File: config.mk
export PLATFORM = ihp-sg13g2
export DESIGN_NAME = shift_rows
export DESIGN_NICKNAME = d
export VERILOG_FILES = /design/src/rtl/shift_rows_pkg.sv /design/src/rtl/shift_rows_perm.sv /design/src/rtl/shift_rows.sv
export SDC_FILE = /design/constraint.sdc
export NUM_CORES = 1
export LEC_CHECK = 0
export BUFFER_PORTS_ARGS = -buffer_cell sg13g2_buf_4
export CAP_MARGIN = 20
export CELL_PAD_IN_SITES_DETAIL_PLACEMENT = 1
export CELL_PAD_IN_SITES_GLOBAL_PLACEMENT = 1
export CORE_UTILIZATION = 30
export CTS_CLUSTER_SIZE = 8
export DETAILED_ROUTE_END_ITERATION = 10
export PLACE_DENSITY_LB_ADDON = 0.08
export SYNTH_ARGS = -nofsm -noshare
export SYNTH_HDL_FRONTEND = slang
export SYNTH_HIERARCHICAL = 1
export SYNTH_SLANG_ARGS = --single-unit
File: constraint.sdc
create_clock -name clk -period 2.7 [get_ports clk]
set_input_delay 0.27 -clock clk [delete_from_list [all_inputs] [get_ports clk]]
set_output_delay 0.27 -clock clk [all_outputs]
set_load 0.01 [all_outputs]
File: src/rtl/shift_rows_pkg.sv
// shift_rows_pkg: shared types and index helper for the AES ShiftRows stage.
//   byte_t  : one state byte.
//   rot_idx : source column of byte r in output column c, for a state of
//             n columns, forward (inv = 0) or inverse (inv = 1) rotation.
//             Called only with elaboration-time constants, so it folds
//             away and no runtime modulo hardware is built.
package shift_rows_pkg;

  typedef logic [7:0] byte_t;

  function automatic int rot_idx(input int c, input int r, input int n,
                                 input logic inv);
    int shift;
    // Rows can outnumber columns for wide words; reduce the shift first
    // so the inverse subtraction can never go negative.
    shift = r % n;
    if (inv)
      return (c - shift + n) % n;
    else
      return (c + shift) % n;
  endfunction

endpackage

File: src/rtl/shift_rows_perm.sv
// shift_rows_perm: purely combinational ShiftRows byte permutation.
//   Row r is byte r counted from the MSB of each column word.
//   Forward: row r rotates left by r columns. Inverse: row r rotates right.
// Ports:
//   vect_in  [vecSize] x regSize  input state
//   inv                           1 = inverse mapping
//   vect_out [vecSize] x regSize  permuted state (combinational)
module shift_rows_perm
  import shift_rows_pkg::*;
#(
  parameter int regSize = 32,
  parameter int vecSize = 4
) (
  input  logic [regSize-1:0] vect_in  [vecSize-1:0],
  input  logic               inv,
  output logic [regSize-1:0] vect_out [vecSize-1:0]
);

  localparam int ROWS = regSize / 8;

  for (genvar c = 0; c < vecSize; c++) begin : g_col
    for (genvar r = 0; r < ROWS; r++) begin : g_row
      localparam int FWD_SRC = rot_idx(c, r, vecSize, 1'b0);
      localparam int INV_SRC = rot_idx(c, r, vecSize, 1'b1);
      localparam int HI      = regSize - 1 - 8 * r;

      byte_t fwd_b;
      byte_t inv_b;

      assign fwd_b = vect_in[FWD_SRC][HI -: 8];
      assign inv_b = vect_in[INV_SRC][HI -: 8];
      assign vect_out[c][HI -: 8] = inv ? inv_b : fwd_b;
    end
  end

endmodule

File: src/rtl/shift_rows.sv
// shift_rows: registered AES ShiftRows stage between SubBytes and MixColumns.
//   One result per cycle, 1-cycle latency, no backpressure. When no valid
//   input arrives the output state holds and out_valid drops.
//   Optional feature macro: SHIFT_ROWS_INV_EN adds the 'inv' port which
//   selects InvShiftRows per transaction; without it only the forward
//   mapping exists.
// Ports:
//   clk       clock, rising edge
//   rst       asynchronous active-high reset (clears output and valid)
//   in_valid  vect_in valid this cycle
//   vect_in   [vecSize] x regSize input state
//   inv       (SHIFT_ROWS_INV_EN only) 1 = inverse mapping
//   out_valid vect_out holds a new result
//   vect_out  [vecSize] x regSize registered permuted state
// regSize must be a multiple of 8.
module shift_rows
  import shift_rows_pkg::*;
#(
  parameter int regSize = 32,
  parameter int vecSize = 4
) (
  input  logic               clk,
  input  logic               rst,
  input  logic               in_valid,
  input  logic [regSize-1:0] vect_in  [vecSize-1:0],
`ifdef SHIFT_ROWS_INV_EN
  input  logic               inv,
`endif
  output logic               out_valid,
  output logic [regSize-1:0] vect_out [vecSize-1:0]
);

  logic               inv_sel;
  logic [regSize-1:0] perm_p0 [vecSize-1:0];

`ifdef SHIFT_ROWS_INV_EN
  assign inv_sel = inv;
`else
  assign inv_sel = 1'b0;
`endif

  // Stage p0: combinational permutation of the incoming state
  shift_rows_perm #(
    .regSize (regSize),
    .vecSize (vecSize)
  ) u_perm (
    .vect_in  (vect_in),
    .inv      (inv_sel),
    .vect_out (perm_p0)
  );

  // Stage p0 -> output register
  always_ff @(posedge clk or posedge rst) begin
    if (rst) begin
      out_valid <= 1'b0;
      for (int c = 0; c < vecSize; c++)
        vect_out[c] <= '0;
    end else begin
      out_valid <= in_valid;
      if (in_valid)
        vect_out <= perm_p0;
    end
  end

endmodule

Word-level counts from Yosys, hierarchy flattened
Index checks and enable logic that the tools add are counted.

Input bits: 131. Logic and storage cells: 5. Register bits: 129. Output and inout bits: 129.

Longest topological paths before layout
Gate-level depths: netlist of the first run.

Depth after elaboration: 0. Depth in mapped cells: 4. Gate-level depth less buffers: 2.

By module
The synthesis of the first run kept the hierarchy.

Modules (own cells, without submodules): shift_rows (area each 9268.0 sq um, sequential area each 6319.6 sq um, times used 1, cells an instance 273); shift_rows_perm (area each 1950.5 sq um, sequential area each 0.0 sq um, times used 1, cells an instance 135).

Worst setup path after synthesis of the first run
No wires, ideal clock.

Path type: input port to flip-flop. Start: input port in_valid. End: register vect_out[0] (netlist bit). Stages: 3. Required time: 2578 ps. Setup time: 122 ps. Arrival: 579 ps. Slack: 1999 ps. Path buffers: 2. Path through: buf_16 -> buf_16 -> mux2_1.

RTL lines: start: declaration (RTL line shift_rows.sv:24) `input logic in_valid,`; end signal: assignment (RTL line shift_rows.sv:61) `vect_out <= perm_p0;`; end: declaration (RTL line shift_rows.sv:30) `output logic [regSize-1:0] vect_out [vecSize-1:0]`.

No word-level cell between the ends.

==> metrics.yaml, run 1 <==
final_common_cell: "buf_4"
grt_max_degree: 65
leakagePower_uw: 1.43
start_util_pct: 30.8
timing.fmax_mhz: 996
reg2reg_depth: 1
synthTopCellsByArea: "dfrbpq_1 56%, mux2_1 30%, buf_16 8.1%, buf_1 4.1%, mux2_2 0.71%"
r2r-end: "vect_out[15]$_DFFE_PP0P_"
hold_class: "in2reg"
slowest_delay_ns: 0.24
path_cells: "buf_4 > inv_1 > buf_1 > buf_1 > buf_1"
ys_seq_area_share_pct: 56.3
min_delay_worst_endpoint: "vect_out[125]$_DFFE_PP0P_"
maxCapViolations: 0
crit_type: "in2async"
slew_viol_final: 0
hold_ws_ns: 0.0966
rsz0062_at_grt: "no"
tns_ns: 0
final_net_count: 806
filler_cell_count: 2284
rrSetupSlack_ns: 2.26
final_cells: 674
min_from: "vect_in[125]"
tightest_slew_ns: 0.281
hold_viol_final: 0
drive_gt1_share_pct: 46.7
cts_root_buf: "buf_8"
grt_overflow: 0
setup_viol: 0
drt-pass1-iter-count: 3
wl_per_cell_um: 37.5
cts.clk_slew.worst_paths_ns: 0.02
hpwl_um: 20700
taps: 0
syn2layout_area_growth_pct: 37.3
worst-path-buf-inv: 5
grt_pass1_wl_um: 36600
required_ns: 2.89
cp.arrival_ns: 1.20
cp_max_fo: 8
vias: 3725
syn_nets: 539
num_antenna_cells: 0
grt_pass1_vias: 4566
fp.coreArea_um2: 36500
outcome: "finished with violations"
yosysTopAreaCell: "dfrbpq_1"
ios: 260
ys_ff_latch: 129
cts_resized: 0
p_per_area_nw_per_um2: 391
clock_skew_ns: 0
drt_iter0_markers: 116
syn-cell-area_um2: 11200
finalWirelength_um: 25300
cts_tree: "done"
crit_slowest_cell: "buf_1"
violations: "fanout limit"
drcViolationCount: 0
drv_fanout: 1
r2r_start: "vect_out[15]$_DFFE_PP0P_"
ir_drop_v: 0.00857
ant_nets: 0
dieWidth_um: 228
synth_top_area_share_pct: 56.3
final_cell_area_um2: 15400
hold_buffers: 0
syn_inst: 408
post-route-period-util_pct: 37.2
clkLatencyLatePin_ns: 0.36
placed_area_um2: 13900
cp-end-kind: "asynchronous set/reset pin"
crit_path_frequent_cell: "buf_1"
die_h_um: 228
critical-path-top-delay-family: "buffers and inverters"
cp-start-kind: "input pin"
holdPathStages: 2
antenna_found_initial: 0
port_buffers: 259
cts_buffer_depth: 3
h-tree-depth: 5
cts_setup_buffers: 0
syn_area_per_cell_um2: 27.5
yosys_warnings: 4
mostFrequentLayoutCells: "259 x buf_4, 188 x mux2_1, 129 x dfrbpq_1"
cts.sinks: 129
gp_congestion: 0.554
period_needed_ns: 1.00
rows: 50
grt.total_usage_pct: 6.42
slew_headroom_pct: 88.8
cts_buffers: 49
synth.distinct_cells: 8
die-area_um2: 52200
via_per_inst: 5.53
dpl.cell_count: 624
## layout make-up
| class | instances | area, µm² | area share, % |
|---|---|---|---|
| tie cells | 1 | 7.26 | 0.0471 |
| flip-flops and latches | 129 | 6320 | 41.0 |
| clock inverters | 1 | 5.44 | 0.0353 |
| multi-input cells | 192 | 3490 | 22.7 |
| clock buffers | 49 | 1500 | 9.77 |
| inverters | 1 | 5.44 | 0.0353 |
| repair buffers | 301 | 4070 | 26.4 |
## state kept, by name (all words and copies together) (netlist names)
name	flops
out_valid	1
vect_out	128
## how the worst max path moves through the flow
stage | cells after the start | to | startpoint
finish | 5 | vect_out[59]$_DFFE_PP0P_ | rst
global route | 5 | vect_out[31]$_DFFE_PP0P_ | rst
CTS | 5 | vect_out[59]$_DFFE_PP0P_ | rst
detailed placement | 5 | vect_out[59]$_DFFE_PP0P_ | rst
global placement | 5 | vect_out[31]$_DFFE_PP0P_ | rst
floorplan | 1 | out_valid$_DFF_PP0_ | rst
## synth_stat cells (all sizes together)
cell and instances:
tielo 1, dfrbpq 129, inv 1, buf 85, mux2 192
## where the power goes
part           internal, µW  switching, µW  total, µW
Sequential             2790           86.4       2880
Clock                  1750            694       2450
Combinational           456            241        697
Total                  5000           1020       6020
## metrics by stage
step | power [µW] | setup WS (ns) | utilization [%]
6_report | 6020 | 1.70 | 42.2
5_1_grt | 6230 | 1.59 | 42.2
4_1_cts | 6080 | 1.66 | 42.2
3_5_place_dp | 3600 | 1.27 | 38.1
3_3_place_gp | 3600 | 1.31 | 38.1
2_1_floorplan | 3240 | 0.0165 | -
## routing by layer
layer	track usage [%]	routed length, µm	vias to the layer above
Metal1	-	-	2009
Metal2	14.3	12500	1716
Metal3	11.6	12800	0
Metal4	0	0	0
Metal5	0	0	-
## cells by family after synthesis
family / after synthesis / share of synthesized area, %
flip-flops: 129 / 56.3
other: 1 / 0.0647
multiplexers: 192 / 31.1
buffers and inverters: 86 / 12.5
Power figures use the tool's default switching activity.
==> run 2: changes to the inputs <==
--- a/config.mk
+++ b/config.mk
@@ -5,6 +5,7 @@
 export SDC_FILE = /design/constraint.sdc
 export NUM_CORES = 1
 export LEC_CHECK = 0
+export ABC_AREA = 1
 export BUFFER_PORTS_ARGS = -buffer_cell sg13g2_buf_4
 export CAP_MARGIN = 20
 export CELL_PAD_IN_SITES_DETAIL_PLACEMENT = 1
==> constraint.sdc (replaced) <==
create_clock -name clk -period 0.82 [get_ports clk]
set_input_delay 0.082 -clock clk [delete_from_list [all_inputs] [get_ports clk]]
set_output_delay 0.082 -clock clk [all_outputs]
set_load 0.01 [all_outputs]
==> run 2 against run 1 <==
- the flow still finishes with violations (fanout limit)
- synthesized cell count grew 100%
- sequential power grew to 3.3 times the previous value
- core utilization grew 3.7 points
- clock-buffer cell count is the same
- register-to-register slack lost 1.9 ns
- cell count grew 80%
- global-route usage grew 1.1 points
- first-iteration DRC count grew 91%
- combinational power grew to 4.0 times the previous value
- clock skew is the same
- critical path type is now reg2out
- largest power group unchanged
==> metrics.yaml, run 2 <==
outcome: "finished with violations"
violations: "fanout limit"
grt_overflow: 0
drive_gt1_share_pct: 49.6
multi_input_comb_area_um2: 4940
syn2layout_area_growth_pct: 49.1
num_antenna_cells: 0
crit_type: "reg2out"
synth.distinct_cells: 10
synthTopCellsByArea: "dfrbpq_1 48%, nand2_1 20%, nand2_2 17%, buf_16 5.2%, buf_8 4.9%"
dieWidth_um: 244
die_h_um: 244
syn_inst: 815
fin_util_pct: 45.9
critical-path-top-delay-family: "flip-flops"
synthMuxAreaShare_pct: 0
drt-pass1-iter-count: 4
h-tree-depth: 5
fp.coreArea_um2: 42500
grt_max_degree: 65
grt_pass1_wl_um: 50900
mostFrequentLayoutCells: "366 x nand2_1, 268 x buf_4, 210 x nand2_2"
synth_comb_area_leader: "simple AND/OR/NAND/NOR gates"
synth_flop_cell: "dfrbpq_1"
synth_xor_area_share_pct: 0
drcViolationCount: 0
rows: 54
cp_max_fo: 2
worst-path-buf-inv: 1
syn_area_per_cell_um2: 16.1
cts.sinks: 129
leakagePower_uw: 1.54
required_ns: 0.74
antenna_found_initial: 0
hold_class: "in2reg"
path_cells: "buf_4"
yosys_warnings: 4
comb_power_share_pct: 13.6
ios: 260
cts_root_buf: "buf_8"
syn-cell-area_um2: 13100
drv_fanout: 1
hpwl_um: 25400
setup_viol: 0
ys_top_cells_by_count: "366 x nand2_1, 210 x nand2_2, 129 x dfrbpq_1"
grt_pass1_vias: 7059
via_per_inst: 4.98
fin_ws_ns: 0.0511
port_buffers: 259
drt_iter0_markers: 222
finalWirelength_um: 33600
yosys.area_share.simple_pct: 37.7
hold_viol_final: 0
ir_drop_v: 0.0591
cts_tree: "done"
ant_nets: 0
slew_headroom_pct: 92.3
yosysTopAreaCell: "dfrbpq_1"
final_common_cell: "nand2_1"
swShare_pct: 18.6
slew_viol_final: 0
reg_top3: "vect_out (128), out_valid (1)"
regMostFlops: "vect_out"
final_net_count: 1345
crit_slowest_cell: "dfrbpq_1"
clkLatencyLatePin_ns: 0.37
timing.fmax_mhz: 1300
taps: 0
p_int_uw: 16600
die-area_um2: 59500
synth-compound-area-share_pct: 0
cts.clk_slew.worst_paths_ns: 0.02
clock_skew_ns: 0
cp-start-kind: "register"
pwr-share-clk_pct: 40.0
gp_congestion: 0.558
grt.total_usage_pct: 7.56
place_ws_ns: 0.0261
switching_power_uw: 3790
ys_ff_latch: 129
synth_top_area_share_pct: 48.2
slowest_delay_ns: 0.21
wl_per_cell_um: 27.7
cp-end-kind: "output pin"
p_seq_share_pct: 46.4
cp.arrival_ns: 0.69
maxCapViolations: 0
p_per_area_nw_per_um2: 1040
period_needed_ns: 0.769
cts_buffers: 49
filler_cell_count: 2840
tightest_slew_ns: 0.193
post-route-period-util_pct: 93.8
tns_ns: 0
largest_register_ffs: 128
vias: 6036
ys_seq_area_share_pct: 48.2
start_util_pct: 30.8
seqCellArea_um2: 6380
yosysMostFrequentCell: "nand2_1"
cts_buffer_depth: 3
==> run 2: cell count changes after synthesis, sizes merged <==
cell	before	now
mux2	192	0
buf	85	106
nand2	0	576
inv	1	3
==> run 2: power by group through the flow <==
stage / Combinational (µW) / Sequential (µW) / Clock, µW
6_report: 2760 / 9460 / 8150
5_1_grt: 3020 / 9510 / 8650
4_1_cts: 2770 / 9410 / 8300
3_5_place_dp: 2390 / 9460 / 0
3_3_place_gp: 2380 / 9460 / 0
2_1_floorplan: 1120 / 9520 / 0
==> run 2: per-layer routing <==
layer | part of all wire (%) | wire length [µm] | GRT usage [%]
Metal5 | 0 | 0 | 0
Metal4 | 0.55 | 184 | 0.0512
Metal3 | 47 | 15800 | 13.0
Metal2 | 52 | 17600 | 17.6
==> run 2: path summary, 6_finish.rpt <==
check / slack [ns] / start / cells past startpoint / to
setup / recovery: 0.05 / vect_out[122]$_DFFE_PP0P_ / 1 / vect_out[122]
hold / removal: 0.008 / vect_in[70] / 5 / vect_out[102]$_DFFE_PP0P_
setup reg to reg: 0.40 / vect_out[48]$_DFFE_PP0P_ / 2 / vect_out[48]$_DFFE_PP0P_
hold reg to reg: 0.29 / vect_out[76]$_DFFE_PP0P_ / 2 / vect_out[76]$_DFFE_PP0P_
max in group asynchronous: 0.50 / rst / 4 / vect_out[32]$_DFFE_PP0P_
min in group asynchronous: 0.04 / rst / 3 / vect_out[41]$_DFFE_PP0P_
==> run 2: per-stage QoR <==
| stage | std cells | area [µm²] | hold WS (ns) | total power [µW] |
|---|---|---|---|---|
| CTS | 1213 | 19400 | 0.00123 | 20500 |
| floorplan | 816 | 13100 | 0.114 | 10600 |
| detailed placement | 1042 | 15900 | 0.253 | 11800 |
| finish | 1213 | 19500 | 0.00791 | 20400 |
| global route | 1213 | 19500 | 0.00286 | 21200 |
| global placement | 1042 | 15900 | 0.250 | 11800 |
==> run 2: cell families (layout without fill, tap and decap cells) <==
logic type	Yosys count	in the layout
and+or+nand+nor	576	576
DFF	129	129
buffers and inverters	109	506
other	1	2
==> run 2: timing repair <==
action / CTS / global route
hold buffers: 121 / 0
endpoints found under the hold margin: 121 / 0
setup buffers: 0 / 0
gates resized for setup: 0 / 40
endpoints found under the setup margin: 0 / 36
==> run 2: worst min-delay path, stage by stage <==
cell	delay, ns
buf_4	0.06
nand2_1	0.04
nand2_1	0.07
nand2_1	0.05
nand2_1	0.04
==> run 2: area by class of cell <==
class | count | area share (%)
repair buffers | 453 | 33.9
clock inverters | 1 | 0.0279
tie cells | 2 | 0.0743
multi-input cells | 576 | 25.3
clock buffers | 49 | 7.70
inverters | 3 | 0.325
flip-flops and latches | 129 | 32.7
